===== src/rtl/mem_port_arbiter_if.sv =====
// Requester and memory-side signals of the shared program/data memory port.
// slave = arbiter view, master = requesters plus memory array view.
interface mem_port_arbiter_if #(
  parameter int unsigned ADDR_W = 16,
  parameter int unsigned DATA_W = 8
);
  localparam int unsigned NREQ = 3;

  // Requester side: 0 = instruction fetch, 1 = data access, 2 = loader/debug
  logic [NREQ-1:0]        req;
  logic [NREQ-1:0]        we;
  logic [NREQ-1:0]        lock;
  logic [NREQ*ADDR_W-1:0] addr;
  logic [NREQ*DATA_W-1:0] wdata;
  logic [NREQ-1:0]        gnt;
  logic [NREQ-1:0]        rvalid;
  logic [DATA_W-1:0]      rdata;
  logic [1:0]             owner;

  // Memory array side
  logic                   mem_en;
  logic                   mem_we;
  logic [ADDR_W-1:0]      mem_addr;
  logic [DATA_W-1:0]      mem_wdata;
  logic [DATA_W-1:0]      mem_rdata;

  modport slave (
    input  req, we, lock, addr, wdata, mem_rdata,
    output gnt, rvalid, rdata, owner, mem_en, mem_we, mem_addr, mem_wdata
  );

  modport master (
    output req, we, lock, addr, wdata, mem_rdata,
    input  gnt, rvalid, rdata, owner, mem_en, mem_we, mem_addr, mem_wdata
  );
endinterface


===== src/rtl/mem_port_arbiter.sv =====
// Round-robin arbiter with bounded burst lock sharing one single-port memory
// between instruction fetch, data access and the loader/debug port.
module mem_port_arbiter #(
  parameter int unsigned ADDR_W   = 16,
  parameter int unsigned DATA_W   = 8,
  parameter int unsigned MAX_HOLD = 4
) (
  input logic               clk,
  input logic               rst,
  mem_port_arbiter_if.slave bus
);
  localparam int unsigned NREQ   = 3;
  localparam int unsigned HOLD_W = $clog2(MAX_HOLD + 1);

  typedef enum logic {
    ARB = 1'b0,
    ACC = 1'b1
  } state_t;

  state_t            state;
  logic [1:0]        rr_last;
  logic              lock_prev;
  logic [HOLD_W-1:0] hold_cnt;

  logic [3:0]        req_ext_c;
  logic [3:0]        we_ext_c;
  logic [3:0]        lock_ext_c;
  logic [1:0]        rr_win_c;
  logic [1:0]        win_c;
  logic              locked_c;
  logic [ADDR_W-1:0] win_addr_c;
  logic [DATA_W-1:0] win_wdata_c;

  // Pad to 4 bits so a 2-bit requester index never selects out of range
  assign req_ext_c  = {1'b0, bus.req};
  assign we_ext_c   = {1'b0, bus.we};
  assign lock_ext_c = {1'b0, bus.lock};

  // First requesting index after the last winner, wrapping mod 3
  always_comb begin
    rr_win_c = 2'd0;
    case (rr_last)
      2'd0:    rr_win_c = bus.req[1] ? 2'd1 : (bus.req[2] ? 2'd2 : 2'd0);
      2'd1:    rr_win_c = bus.req[2] ? 2'd2 : (bus.req[0] ? 2'd0 : 2'd1);
      default: rr_win_c = bus.req[0] ? 2'd0 : (bus.req[1] ? 2'd1 : 2'd2);
    endcase
  end

  // Lock is honoured only while the hold budget lasts; at the limit rotation is forced
  always_comb begin
    locked_c = lock_prev && req_ext_c[bus.owner] && (hold_cnt < HOLD_W'(MAX_HOLD));
    win_c    = locked_c ? bus.owner : rr_win_c;
  end

  always_comb begin
    win_addr_c  = bus.addr[0 +: ADDR_W];
    win_wdata_c = bus.wdata[0 +: DATA_W];
    case (win_c)
      2'd1: begin
        win_addr_c  = bus.addr[ADDR_W +: ADDR_W];
        win_wdata_c = bus.wdata[DATA_W +: DATA_W];
      end
      2'd2: begin
        win_addr_c  = bus.addr[2*ADDR_W +: ADDR_W];
        win_wdata_c = bus.wdata[2*DATA_W +: DATA_W];
      end
      default: begin
        win_addr_c  = bus.addr[0 +: ADDR_W];
        win_wdata_c = bus.wdata[0 +: DATA_W];
      end
    endcase
  end

  always_ff @(posedge clk or negedge rst) begin
    if (!rst) begin
      state         <= ARB;
      rr_last       <= 2'd2;
      lock_prev     <= 1'b0;
      hold_cnt      <= '0;
      bus.gnt       <= '0;
      bus.rvalid    <= '0;
      bus.rdata     <= '0;
      bus.owner     <= 2'd0;
      bus.mem_en    <= 1'b0;
      bus.mem_we    <= 1'b0;
      bus.mem_addr  <= '0;
      bus.mem_wdata <= '0;
    end else begin
      bus.rvalid <= '0;
      case (state)
        ARB: begin
          if (bus.req != '0) begin
            bus.gnt       <= NREQ'(1) << win_c;
            bus.mem_en    <= 1'b1;
            bus.mem_we    <= we_ext_c[win_c];
            bus.mem_addr  <= win_addr_c;
            bus.mem_wdata <= win_wdata_c;
            bus.owner     <= win_c;
            rr_last       <= win_c;
            lock_prev     <= lock_ext_c[win_c];
            hold_cnt      <= locked_c ? hold_cnt + HOLD_W'(1) : HOLD_W'(1);
            state         <= ACC;
          end
        end
        ACC: begin
          // Memory data is captured here; the grant pulse shape doubles as the rvalid pattern
          if (!bus.mem_we) begin
            bus.rvalid <= bus.gnt;
            bus.rdata  <= bus.mem_rdata;
          end
          bus.gnt    <= '0;
          bus.mem_en <= 1'b0;
          bus.mem_we <= 1'b0;
          state      <= ARB;
        end
        default: state <= ARB;
      endcase
    end
  end

  a_gnt_onehot: assert property (@(posedge clk) disable iff (!rst) $onehot0(bus.gnt));
  a_rvalid_onehot: assert property (@(posedge clk) disable iff (!rst) $onehot0(bus.rvalid));
  a_en_with_gnt: assert property (@(posedge clk) disable iff (!rst) bus.mem_en == (bus.gnt != '0));
endmodule


===== src/flat_wrapper.sv =====
// flat-port wrapper written by rule: the top's interface ports become plain ports
module mem_port_arbiter_flat 
#(
  parameter int unsigned ADDR_W   = 16,
  parameter int unsigned DATA_W   = 8,
  parameter int unsigned MAX_HOLD = 4
)
  (clk, rst, bus_req, bus_we, bus_lock, bus_addr, bus_wdata, bus_mem_rdata, bus_gnt, bus_rvalid, bus_rdata, bus_owner, bus_mem_en, bus_mem_we, bus_mem_addr, bus_mem_wdata);
  mem_port_arbiter_if #(.ADDR_W(ADDR_W), .DATA_W(DATA_W)) bus_i ();
  input logic clk;
  input logic rst;
  input wire logic [$bits(bus_i.req)-1:0] bus_req;
  input wire logic [$bits(bus_i.we)-1:0] bus_we;
  input wire logic [$bits(bus_i.lock)-1:0] bus_lock;
  input wire logic [$bits(bus_i.addr)-1:0] bus_addr;
  input wire logic [$bits(bus_i.wdata)-1:0] bus_wdata;
  input wire logic [$bits(bus_i.mem_rdata)-1:0] bus_mem_rdata;
  output wire logic [$bits(bus_i.gnt)-1:0] bus_gnt;
  output wire logic [$bits(bus_i.rvalid)-1:0] bus_rvalid;
  output wire logic [$bits(bus_i.rdata)-1:0] bus_rdata;
  output wire logic [$bits(bus_i.owner)-1:0] bus_owner;
  output wire logic [$bits(bus_i.mem_en)-1:0] bus_mem_en;
  output wire logic [$bits(bus_i.mem_we)-1:0] bus_mem_we;
  output wire logic [$bits(bus_i.mem_addr)-1:0] bus_mem_addr;
  output wire logic [$bits(bus_i.mem_wdata)-1:0] bus_mem_wdata;
  assign bus_i.req = bus_req;
  assign bus_i.we = bus_we;
  assign bus_i.lock = bus_lock;
  assign bus_i.addr = bus_addr;
  assign bus_i.wdata = bus_wdata;
  assign bus_i.mem_rdata = bus_mem_rdata;
  assign bus_gnt = bus_i.gnt;
  assign bus_rvalid = bus_i.rvalid;
  assign bus_rdata = bus_i.rdata;
  assign bus_owner = bus_i.owner;
  assign bus_mem_en = bus_i.mem_en;
  assign bus_mem_we = bus_i.mem_we;
  assign bus_mem_addr = bus_i.mem_addr;
  assign bus_mem_wdata = bus_i.mem_wdata;
  mem_port_arbiter #(.ADDR_W(ADDR_W), .DATA_W(DATA_W), .MAX_HOLD(MAX_HOLD)) u_core (.clk(clk), .rst(rst), .bus(bus_i));
endmodule

===== config.mk =====
export PLATFORM = ihp-sg13g2
export DESIGN_NAME = mem_port_arbiter_flat
export DESIGN_NICKNAME = d
export VERILOG_FILES = /design/src/rtl/mem_port_arbiter_if.sv /design/src/rtl/mem_port_arbiter.sv /design/src/flat_wrapper.sv
export SDC_FILE = /design/constraint.sdc
export NUM_CORES = 1
export LEC_CHECK = 0
export ABC_CLOCK_PERIOD_IN_PS = 1300
export BUFFER_PORTS_ARGS = -buffer_cell sg13g2_buf_2
export CORE_ASPECT_RATIO = 0.9
export CORE_MARGIN = 20
export CORE_UTILIZATION = 42
export CTS_CLUSTER_SIZE = 7
export DETAILED_ROUTE_END_ITERATION = 6
export PLACE_DENSITY = 0.73
export SYNTH_ARGS = -nofsm -noshare
export SYNTH_HDL_FRONTEND = slang
export SYNTH_SLANG_ARGS = --single-unit

===== constraint.sdc =====
create_clock -name clk -period 1.3 [get_ports clk]
set_input_delay 0.195 -clock clk [delete_from_list [all_inputs] [get_ports clk]]
set_output_delay 0.195 -clock clk [all_outputs]
set_load 0.01 [all_outputs]

-- Yosys cells after proc, flatten, opt, wreduce, memory -nomap -nowiden
Cells that the tools add are included.
- add/sub/neg operators: 1
- $lt $le $gt $ge: 3
- eq/ne operators: 4
- shift operators: 1
- mux-type cells: 27
- bitwise logic cells: 2
- reduce and logical (&&, ||, !) cells: 6
- operators by type and width (cell ; number):
    16-bit case mux with 2 select lines ; 1
    8-bit case mux with 2 select lines ; 1
    2-bit 2-to-1 mux ; 6
    3-bit 2-to-1 mux ; 4
    1-bit 2-to-1 mux ; 7
    1-bit binary-select mux with 2-bit select ; 3
    2-bit by 3-bit less-than comparator with 1-bit output (second input constant) ; 2
    1-bit case mux with 2 select lines ; 3
    3-bit case mux with 2 select lines ; 1
    2-bit by 1-bit == test with 1-bit output (second input constant) ; 2
    2-bit case mux with 2 select lines ; 1
    2-bit AND reduction ; 2
    3-bit by 1-bit adder with 3-bit output (second input constant) ; 1
    3-bit less-than comparator (second input constant) ; 1
    3-bit nonzero test ; 1
    1-bit by 2-bit << shifter with 3-bit output (first input constant) ; 1
    2-bit == test (second input constant) ; 1
    1-bit logical AND ; 2
    2-bit zero test ; 1
    2-bit by 1-bit inequality test with 1-bit output (second input constant) ; 1
    1-bit inverter ; 2
- bits in registers: 49
- input port bits: 91
- output and inout port bits: 42
- word-level logic and storage cells: 56

-- Logic depth before layout (Yosys ltp)
Gate-level depths: netlist of the first run.
- depth after elaboration: 9
- depth in mapped cells: 8
- depth with buffers taken out: 6

-- Worst setup path after synthesis of the first run
OpenSTA, ideal clock, no wires.
- path kind: reg-to-reg
- start: register, netlist name u_core.bus.owner[1]
- end: register, netlist name u_core.bus.mem_we
- setup time: 138 ps
- arrival: 1049 ps
- setup slack: 113 ps
- cell stages (with the launch flop): 8
- path buffers: 1
- clock period less this slack: 1187 ps
- cell sequence: dfrbpq_1 > nor2b_1 > o21ai_1 > a221oi_1 > nand2b_1 > buf_8 > mux2_1 > a221oi_1
- word-level cells in the longest chain between the ends: 9
- RTL lines (item ; line ; source):
    1-bit binary-select mux with 2-bit select ; mem_port_arbiter.sv:51 ; locked_c = lock_prev && req_ext_c[bus.owner] && (hold_cnt < HOLD_W'(MAX_HOLD));
    1-bit 2-to-1 mux (implied by the code) ; mem_port_arbiter.sv:51 ;
    1-bit logical AND (2 in series) ; mem_port_arbiter.sv:51 ;
    2-bit 2-to-1 mux * ; mem_port_arbiter.sv:52 ; win_c = locked_c ? bus.owner : rr_win_c;
    1-bit binary-select mux with 2-bit select * ; mem_port_arbiter.sv:95 ; bus.mem_we <= we_ext_c[win_c];
    1-bit 2-to-1 mux (implied by the code) * ; mem_port_arbiter.sv:95 ;
    1-bit 2-to-1 mux * ; mem_port_arbiter.sv:92 ; if (bus.req != '0) begin
    1-bit case mux with 2 select lines * ; mem_port_arbiter.sv:90 ; case (state)
Every way passes the cells marked *; elsewhere a longest branch is shown, timed or not. The select of a mux whose other input is x is not followed.
A chain may end at the register's enable or synchronous reset.

-- Worst setup path after layout of the first run
- start: register, netlist name u_core.bus.owner[1]
- end: register, netlist name u_core.bus.mem_addr[9]
- word-level cells in the longest chain between the ends: 7
- elaborated cells between the ends (all ways): 8
- RTL lines (item ; line ; source):
    1-bit binary-select mux with 2-bit select ; mem_port_arbiter.sv:51 ;
    1-bit 2-to-1 mux (implied by the code) ; mem_port_arbiter.sv:51 ;
    1-bit logical AND (2 in series) ; mem_port_arbiter.sv:51 ;
    2-bit 2-to-1 mux * ; mem_port_arbiter.sv:52 ;
    2-bit == test or 2-bit by 1-bit == test with 1-bit output (tied branches) ; mem_port_arbiter.sv:58 ; case (win_c)
    16-bit case mux with 2 select lines * ; mem_port_arbiter.sv:58 ;
Marked as above.

==> impl_metrics.tcl, run 1 <==
set metrics [dict create \
    status "complete, no violations" \
    wl_metal3_um 4990 \
    syn_nets 337 \
    postRouteAntennaNets 0 \
    track_usage_pct 7.89 \
    grt_pass1_wl_um 17000 \
    dieArea_um2 19900 \
    ys_ff_latch 48 \
    pre_cts_slack_ns -0.0230 \
    yosys_warnings 1 \
    io_buffers 132 \
    fin_crit_ns 1.25 \
    cts_tree "built" \
    row_count 24 \
    drive_gt1_share_pct 40.3 \
    dieHeight_um 136 \
    wl_metal2_um 6110 \
    hpwl_um 9660 \
    grt_setup_unrepaired "yes" \
    mappedNetlistArea_um2 4280 \
    skew_ns 0.00500 \
    utilization_pct 61.2 \
    root_buffer "buf_4" \
    synthCells 246 \
    grt_pass1_vias 2466 \
    fillers 519 \
    antenna_found_initial 0 \
    yosysSeqAreaShare_pct 55.0 \
    setup_viol 0 \
    rrSetupSlack_ns 0.05 \
    min_path_cells 2 \
    slew_headroom_pct 87.9 \
    htreeDepth 3 \
    taps 0 \
    leakage_nw 270 \
    timing.critical_path.from_type "register" \
    clk_latency_ns 0.22 \
    cts_buffer_depth 2 \
    worst_pin_slew_ns 0.302 \
    remaining_drc_errors 0 \
    path_clk_slew_ns 0.05 \
    synth.avg_cell_area_um2 17.4 \
    wl_metal4_um 487 \
    diodes 0 \
    r2r_cells 7 \
    path_max_fanout 8 \
    clkSinkCount 48 \
    drv_fanout 0 \
    synthDistinctLibCells 25 \
    ioPinCount 133 \
    via_count 2395 \
    areaGrowthSynthToFinish_pct 37.8 \
    hold_slack_ns 0.167 \
    whs_endpoint "u_core.bus.rdata[3]" \
    nets 510 \
    hold_class "input pin to register" \
    place_congestion 0.592 \
    worstPathArrival_ns 1.34 \
    dr.pass1.iters 4 \
    cts-buffers-inserted 9 \
    min-delay-start "bus_mem_rdata[3]" \
    slew_violations 0 \
    r2r_end "u_core.bus.mem_addr[9]" \
    viasPerCell 5.74 \
    drv_cap 0 \
    irDropWorstVdd_mv 6.93 \
    fmax_mhz 801 \
    required_ns 1.39 \
    coreArea_um2 9620 \
    criticalPathCategory "register to register" \
    routed_wirelength_um 11600 \
    gr-total-overflow 0 \
    detail_route.wl_per_cell_um 27.8 \
    reg2reg_from "u_core.bus.owner[1]" \
    dr.first_iter.drc_count 132 \
    min_period_over_period_pct 96.0 \
    final-hold-violation-count 0 \
    initial_core_util_pct 44.4 \
    grt_max_degree 9 \
    p_per_area_nw_per_um2 1020 \
    chipWidth_um 146 \
    finalWorstSetupSlack_ns 0.0518 \
    endpoint_kind "register" \
]
critical path: stages, from the launching register on:
cell	delay (ns)
dfrbpq_2	0.20
nor2b_2	0.08
o21ai_1	0.17
a221oi_1	0.16
nor2_2	0.16
buf_4	0.16
a22oi_1	0.08
a22oi_1	0.10
cells in the mapped netlist, drive strengths merged:
cell type,number,area share (%)
dfrbpq,48,55
a22oi,50,13
nand3,3,0.64
buf,16,4.5
nand2b,6,1.3
a21oi,28,5.9
nor2,12,2.1
and3,1,0.30
nand4,1,0.25
inv,34,4.3
nor3,4,0.85
nand3b,1,0.30
a221oi,3,1.0
and2,5,1.1
o21ai,8,1.7
or2,2,0.42
mux2,12,5.1
or3,1,0.30
nand2,4,0.68
nor4,1,0.25
nor2b,6,1.3
through the flow:
step                instances  power (mW)  setup TNS, ns  cell area [um^2]
global placement          403        5.32              0              5660
floorplan                 246        4.40              0              4280
CTS                       413        5.97              0              5810
finish                    417        6.04              0              5890
global route              417        6.38        -0.0568              5890
detailed placement        403        5.38        -0.0726              5660
what timing repair did:
item | in CTS | in global routing
endpoints found under the setup margin | 7 | 25
pin swaps | 0 | 7
gates resized for setup | 2 | 14
setup buffers | 1 | 4
hold buffers | 0 | 0
metal layers:
layer | global-route usage, % | up-vias | share of wire (%)
Metal5 | 0 | - | 0
Metal4 | 0.193 | 0 | 4.2
Metal3 | 12.0 | 53 | 43
Metal2 | 20.6 | 1082 | 53
Metal1 | - | 1260 | -
sequential cells by signal, summed over array words and instances, names as in the netlist:
signal,cells
u_core.state,1
u_core.bus.mem_wdata,8
u_core.bus.rdata,8
u_core.hold_cnt,3
u_core.bus.mem_en,1
u_core.bus.mem_we,1
u_core.bus.owner,1
u_core.rr_last,2
u_core.bus.gnt,3
u_core.bus.rvalid,3
u_core.bus.mem_addr,16
u_core.lock_prev,1
cells in the final DEF, fill, tap and decap left out, types with 4 or more instances in the layout:
master    netlist  routed
a22oi_1        50      50
nor3_1          4       4
nor2b_1         6       4
inv_1          34      34
nand2_1         4       4
nand2b_1        6       5
and2_1          5       5
nor2_1         11      11
buf_8           4       5
mux2_1         12      12
dfrbpq_1       48      46
buf_1           9      26
a21oi_1        28      27
o21ai_1         8       8
buf_4           1      12
buf_2           2     144
worst max-delay path by stage:
stage / to / slack (ns) / from / cells past startpoint
final: u_core.bus.mem_addr[9] / 0.05 / u_core.bus.owner[1] / 7
after global routing: u_core.bus.mem_addr[5] / -0.01 / u_core.bus.owner[1] / 7
after CTS: u_core.bus.mem_addr[3] / 0.004 / u_core.bus.owner[1] / 8
after detailed placement: u_core.bus.mem_addr[2] / -0.02 / bus_req[2] / 9
after global placement: u_core.bus.mem_addr[2] / 0.03 / bus_req[0] / 9
after floorplan: u_core.bus.mem_we / 0.11 / u_core.bus.owner[1] / 7
cell families (layout without fill, tap and decap cells):
logic type      Yosys count  in the layout  share of synthesized area, %
compound gates           89             89                          21.3
buf+inv                  50            221                          8.83
flops                    48             48                          55.0
simple gates             47             47                          9.72
mux                      12             12                          5.09
cell type report:
type	instances	area, um^2	share of cell area (%)
clock buffers	9	131	2.22
inverters	34	185	3.14
multi-input cells	148	1570	26.6
repair buffers	178	1660	28.1
flip-flops and latches	48	2360	40.0
report_power, final:
part	internal, mW	switching [mW]	total [mW]
combinational	1.21	1.18	2.39
clock	0.255	0.301	0.556
sequential	2.87	0.227	3.09
(Power assumes the default switching activity.)
==> inputs of run 2 (changes only) <==
- BUFFER_PORTS_ARGS: -buffer_cell sg13g2_buf_2 -> default
- DONT_BUFFER_PORTS: default -> 1
- PLACE_DENSITY: 0.73 -> 0.58
==> run 2 against run 1 <==
Compared with the run above:
- setup slack got worse by 0.023 ns
- sequential share of layout area increased by 10 points
- final area fell by 21%
- global-route usage down 1.1 points
- maximum frequency is 1.8% lower
- utilization decreased by 13 points
- flip-flop and latch count unchanged
- routed wire length decreased by 14%
- final cell count fell by 34%
- highest routed layer unchanged
==> impl_metrics.tcl, run 2 (same netlist as run 1, synthesis figures left out) <==
set metrics [dict create \
    root_buffer "buf_4" \
    clk_latency_ns 0.22 \
    dieHeight_um 136 \
    cts_hold_buf 0 \
    fin_crit_ns 1.27 \
    cts-buffers-inserted 9 \
    irDropWorstVdd_mv 7.55 \
    gr-total-overflow 0 \
    status "complete, no violations" \
    worstPathArrival_ns 1.37 \
    dr.first_iter.drc_count 74 \
    dieArea_um2 19900 \
    grt_setup_unrepaired "yes" \
    chipWidth_um 146 \
    cp_top_family "compound AO/OA/AOI/OAI gates" \
    criticalPathCategory "register to register" \
    grt_pass1_vias 1937 \
    worstPathCellList "nor2b_2 > o21ai_1 > buf_1 > a221oi_1 > nand2b_2 > buf_8 > buf_8 > a22oi_1 > a22oi_1" \
    largest_reg_flops 16 \
    setup_viol 0 \
    cpPeakStageDelay_ns 0.20 \
    htreeDepth 3 \
    final-hold-violation-count 0 \
    slew_headroom_pct 86.1 \
    detail_route.wl_per_cell_um 35.8 \
    finalSetupTns_ns 0 \
    worst_pin_slew_ns 0.348 \
    grt_max_degree 49 \
    top_register "u_core.bus.mem_addr" \
    diodes 0 \
    areaGrowthSynthToFinish_pct 9.33 \
    place_congestion 0.614 \
    fmax_mhz 786 \
    leakage_nw 334 \
    nets 370 \
    io_buffers 0 \
    cts_buffer_depth 2 \
    path_clk_slew_ns 0.04 \
    grt_pass1_wl_um 14400 \
    postRouteAntennaNets 0 \
    path_max_fanout 5 \
    min_period_over_period_pct 97.8 \
    crit_buf_inv 3 \
    final_common_cell "a22oi_1" \
    skew_ns 0.00506 \
    top_regs "u_core.bus.mem_addr (16), u_core.bus.mem_wdata (8), u_core.bus.rdata (8)" \
    ioPinCount 133 \
    remaining_drc_errors 0 \
    slew_violations 0 \
    cts_tree "built" \
    dr.pass1.iters 4 \
    required_ns 1.40 \
    cp_slowest_cell "dfrbpq_2" \
    antenna_found_initial 0 \
    via_count 1865 \
    timing.critical_path.from_type "register" \
    clkSinkCount 48 \
    drv_cap 0 \
    final_cell_mix "50 x a22oi_1, 47 x dfrbpq_1, 34 x inv_1" \
    endpoint_kind "register" \
    row_count 24 \
    layout.area.seq_um2 2350 \
    fillers 562 \
    p_per_area_nw_per_um2 1220 \
    drive_gt1_share_pct 10.5 \
    initial_core_util_pct 44.4 \
    taps 0 \
    track_usage_pct 6.77 \
    final_cells 277 \
    multiInputGateArea_um2 1560 \
    hold_class "input pin to asynchronous set/reset pin" \
    viasPerCell 6.73 \
    hpwl_um 8000 \
    routed_wirelength_um 9920 \
    drv_fanout 0 \
    dp_cells 258 \
    coreArea_um2 9620 \
]
## run 2: path summary, 6_finish.rpt
check | to | slack [ns] | start | depth (start not counted)
max | u_core.bus.mem_addr[15] | 0.03 | u_core.bus.owner[1] | 9
min | u_core.rr_last[1] | 0.08 | rst | 0
max reg2reg | u_core.bus.mem_addr[15] | 0.03 | u_core.bus.owner[1] | 9
min reg2reg | u_core.bus.mem_en | 0.30 | u_core.state | 1
max in group asynchronous | u_core.bus.gnt[0] | 1.19 | rst | 0
min in group clk | u_core.bus.rdata[6] | 0.10 | bus_mem_rdata[6] | 1
## run 2: power by group
part           switching [mW]  internal (mW)
Sequential              0.427           2.87
Combinational           0.852          0.985
Clock                   0.295          0.254
Total                    1.57           4.11
## run 2: through the flow
| stage | util, % | hold WS, ns | worst slack [ns] | area [um^2] | power [mW] |
|---|---|---|---|---|---|
| final | 48.6 | 0.0752 | 0.0284 | 4680 | 5.68 |
| after global routing | 48.6 | 0.0642 | -0.0377 | 4680 | 6.00 |
| after CTS | 46.9 | 0.0951 | 0.00287 | 4510 | 5.44 |
| after detailed placement | 45.2 | 0.293 | -0.0389 | 4350 | 4.86 |
| after global placement | 45.2 | 0.289 | 0.0181 | 4350 | 4.83 |
| after floorplan | - | 0.264 | 0.113 | 4280 | 4.40 |
## run 2: layout make-up
cell class / instances / share of cell area [%]
sequential: 48 / 50.3
timing repair buffer: 38 / 9.62
clock buffer: 9 / 2.79
multi-input combinational: 148 / 33.3
inverter: 34 / 3.96
## run 2: layer usage
metal | routed length [um] | share of wire [%] | track usage (%)
Metal5 | 0 | 0 | 0
Metal4 | 107 | 1.1 | 0
Metal3 | 4860 | 49 | 11.6
Metal2 | 4950 | 50 | 16.1
## run 2: repair_timing
action | 4_1_cts | 5_1_grt
pin swaps | 1 | 37
endpoints found under the setup margin | 12 | 26
setup buffers | 3 | 9
gates resized for setup | 2 | 15
## run 2: worst reg2reg max path: stages (launching register included)
cell      delay [ns]
dfrbpq_2        0.20
nor2b_2         0.08
o21ai_1         0.18
buf_1           0.12
a221oi_1        0.06
nand2b_2        0.16
buf_8           0.11
buf_8           0.08
a22oi_1         0.09
a22oi_1         0.06
==> inputs of run 3 (changes only) <==
- ABC_AREA: default -> 1
- PLACE_DENSITY: 0.58 -> 0.57
==> run 3 against run 2 <==
Compared with the run above:
- register-to-register slack improved by 0.07 ns
- flip-flop and latch count unchanged
- final area is 14% higher
- largest cell class unchanged
- non-clock buffer count up 6
- first-iteration DRC count rose by 30%
- synthesized cell count up 40%
- count of clock-buffer cells in the layout is the same
- via count grew 15%
- die area grew 8.5%
==> impl_metrics.tcl, run 3 <==
set metrics [dict create \
    yosys.area.top_type "dfrbpq_1" \
    endpoint_kind "register" \
    yosysSeqAreaShare_pct 49.1 \
    root_buffer "buf_4" \
    io_buffers 0 \
    path_clk_slew_ns 0.05 \
    routed_wirelength_um 11200 \
    viasPerCell 5.65 \
    ys_ff_latch 48 \
    htreeDepth 3 \
    grt_pass1_wl_um 16900 \
    drive_gt1_share_pct 19.4 \
    synth_xor_area_share_pct 0 \
    intPower_mw 4.48 \
    dr.pass1.iters 4 \
    worst_pin_slew_ns 0.221 \
    drv_fanout 0 \
    dp_cells 369 \
    worstPathArrival_ns 1.32 \
    synthFlopType "dfrbpq_1" \
    top_regs "u_core.bus.mem_addr (16), u_core.bus.mem_wdata (8), u_core.bus.rdata (8)" \
    fmax_mhz 833 \
    hold_class "input pin to asynchronous set/reset pin" \
    leakage_nw 373 \
    synthCells 344 \
    p_sw_share_pct 32.1 \
    min_period_over_period_pct 92.3 \
    top_register "u_core.bus.mem_addr" \
    cts_hold_buf 0 \
    synth.avg_cell_area_um2 13.9 \
    synth.most_common_cell "nand2_1" \
    gr-total-overflow 0 \
    skew_ns 0.00689 \
    final_cell_mix "66 x nand2_1, 51 x nor2_1, 49 x a21oi_1" \
    irDropWorstVdd_mv 8.96 \
    wl_metal4_um 84 \
    hpwl_um 9190 \
    status "complete, no violations" \
    synthSimpleGateAreaFrac_pct 28.6 \
    remaining_drc_errors 0 \
    pwr-share-clk_pct 8.7 \
    chipWidth_um 153 \
    utilization_pct 48.4 \
    track_usage_pct 7.19 \
    dr.max_layer_used "Metal4" \
    cts_buffer_depth 2 \
    p_per_area_nw_per_um2 1230 \
    switchingPower_mw 2.12 \
    cts-buffers-inserted 9 \
    synth_comb_area_leader "simple AND/OR/NAND/NOR gates" \
    diodes 0 \
    nets 474 \
    antenna_found_initial 0 \
    criticalPathCategory "register to register" \
    yosys_warnings 1 \
    dieArea_um2 21600 \
    pwr-share-seq_pct 51.6 \
    row_count 26 \
    final_cells 381 \
    synth_top_area_share_pct 49.1 \
    timing.critical_path.from_type "register" \
    finalPower_mw 6.60 \
    grt_pass1_vias 2303 \
    areaGrowthSynthToFinish_pct 11.7 \
    syn_nets 435 \
    taps 0 \
    place_congestion 0.564 \
    fillers 704 \
    final-hold-violation-count 0 \
    wl_metal2_um 5990 \
    multiInputGateArea_um2 2120 \
    clkSinkCount 48 \
    fin_crit_ns 1.20 \
    slew_violations 0 \
    synthDistinctLibCells 21 \
    required_ns 1.42 \
    synth_area_leaders "dfrbpq_1 49%, nand2_1 10%, nor2_1 9.5%" \
    coreArea_um2 11000 \
    setup_viol 0 \
    cts_tree "built" \
    postRouteAntennaNets 0 \
    detail_route.wl_per_cell_um 29.3 \
    ioPinCount 133 \
    dieHeight_um 141 \
    via_count 2151 \
    slew_headroom_pct 91.2 \
    layout.area.seq_um2 2350 \
    grt_max_degree 49 \
    path_max_fanout 8 \
    dr.first_iter.drc_count 96 \
    drv_cap 0 \
    wl_metal3_um 5100 \
    initial_core_util_pct 43.4 \
    largest_reg_flops 16 \
    clk_latency_ns 0.23 \
    synth_common_cells "69 x nand2_1, 63 x nor2_1, 50 x a21oi_1" \
    grt_setup_unrepaired "yes" \
    mappedNetlistArea_um2 4790 \
    final_common_cell "nand2_1" \
    p_comb_share_pct 39.7 \
    synth_mux_area_share_pct 3.03 \
    synth_compound_area_share_pct 11.3 \
]
run 3: cell count changes in the layout (fill, tap and decap cells not counted), sizes merged, moves of 3 or more:
cell	change
nand2	+89
nor2	+53
a22oi	-48
a21oi	+22
inv	+7
buf	+6
nor2b	-5
and2	-4
mux2	-4
a221oi	-3
nand3	+3
nor3	-3
run 3: stage by stage:
| stage | area, um^2 | setup slack, ns | setup TNS, ns | hold WS, ns |
|---|---|---|---|---|
| floorplan | 4790 | 0.190 | 0 | 0.279 |
| global placement | 4980 | 0.0719 | 0 | 0.289 |
| detailed placement | 5000 | 0.0349 | 0 | 0.291 |
| CTS | 5130 | 0.0192 | 0 | 0.0449 |
| global route | 5350 | -0.00214 | -0.00299 | 0.0344 |
| finish | 5350 | 0.0995 | 0 | 0.0602 |
run 3: kinds of logic (layout without fill, tap and decap cells):
| kind of cell | Yosys count | in the layout |
|---|---|---|
| and+or+nand+nor | 172 | 172 |
| AOI/OAI and AO/OA | 59 | 59 |
| buffers and inverters | 57 | 94 |
| DFF | 48 | 48 |
| muxes | 8 | 8 |
run 3: path summary, 6_finish.rpt:
path | startpoint | end | slack (ns) | cells past startpoint
worst min-delay path | rst | u_core.bus.rdata[7] | 0.06 | 0
worst max-delay path | u_core.rr_last[0] | u_core.bus.mem_addr[3] | 0.1 | 12
worst max register to register | u_core.rr_last[0] | u_core.bus.mem_addr[3] | 0.1 | 12
min in group clk | bus_addr[4] | u_core.bus.mem_addr[4] | 0.06 | 2
max in group asynchronous | rst | u_core.bus.mem_addr[10] | 1.20 | 0
worst min register to register | u_core.hold_cnt[2] | u_core.hold_cnt[2] | 0.31 | 2
run 3: what timing repair did:
action | 4_1_cts | 5_1_grt
gates resized for setup | 0 | 39
hold endpoints to repair | 0 | 0
setup buffers | 0 | 3
setup endpoints to repair | 0 | 29
run 3: critical path, cell delays in order (launching register included):
cell,delay (ns)
dfrbpq_2,0.21
inv_4,0.04
nor2_2,0.03
nor2_2,0.07
nand3_1,0.14
nand2_1,0.08
nand2_2,0.10
buf_8,0.10
buf_8,0.08
nand2_1,0.04
nand2_1,0.05
nor2_1,0.07
a21oi_1,0.08
run 3: power groups by stage:
stage / registers, mW / clock network [mW] / logic, mW
2_1_floorplan: 3.30 / 0 / 1.62
3_3_place_gp: 3.46 / 0 / 2.16
3_5_place_dp: 3.46 / 0 / 2.22
4_1_cts: 3.44 / 0.599 / 2.23
5_1_grt: 3.48 / 0.650 / 2.95
6_report: 3.40 / 0.576 / 2.62
run 3: final cells by class:
type	instances	area share (%)
clock buffer	9	2.44
inverter	41	4.31
sequential	48	44.0
timing repair buffer	44	9.67
multi-input combinational	239	39.6
run 3: routing by layer:
layer	GRT usage, %	vias to the layer above
Metal5	0	-
Metal4	0	0
Metal3	11.5	26
Metal2	18.1	941
Metal1	-	1184
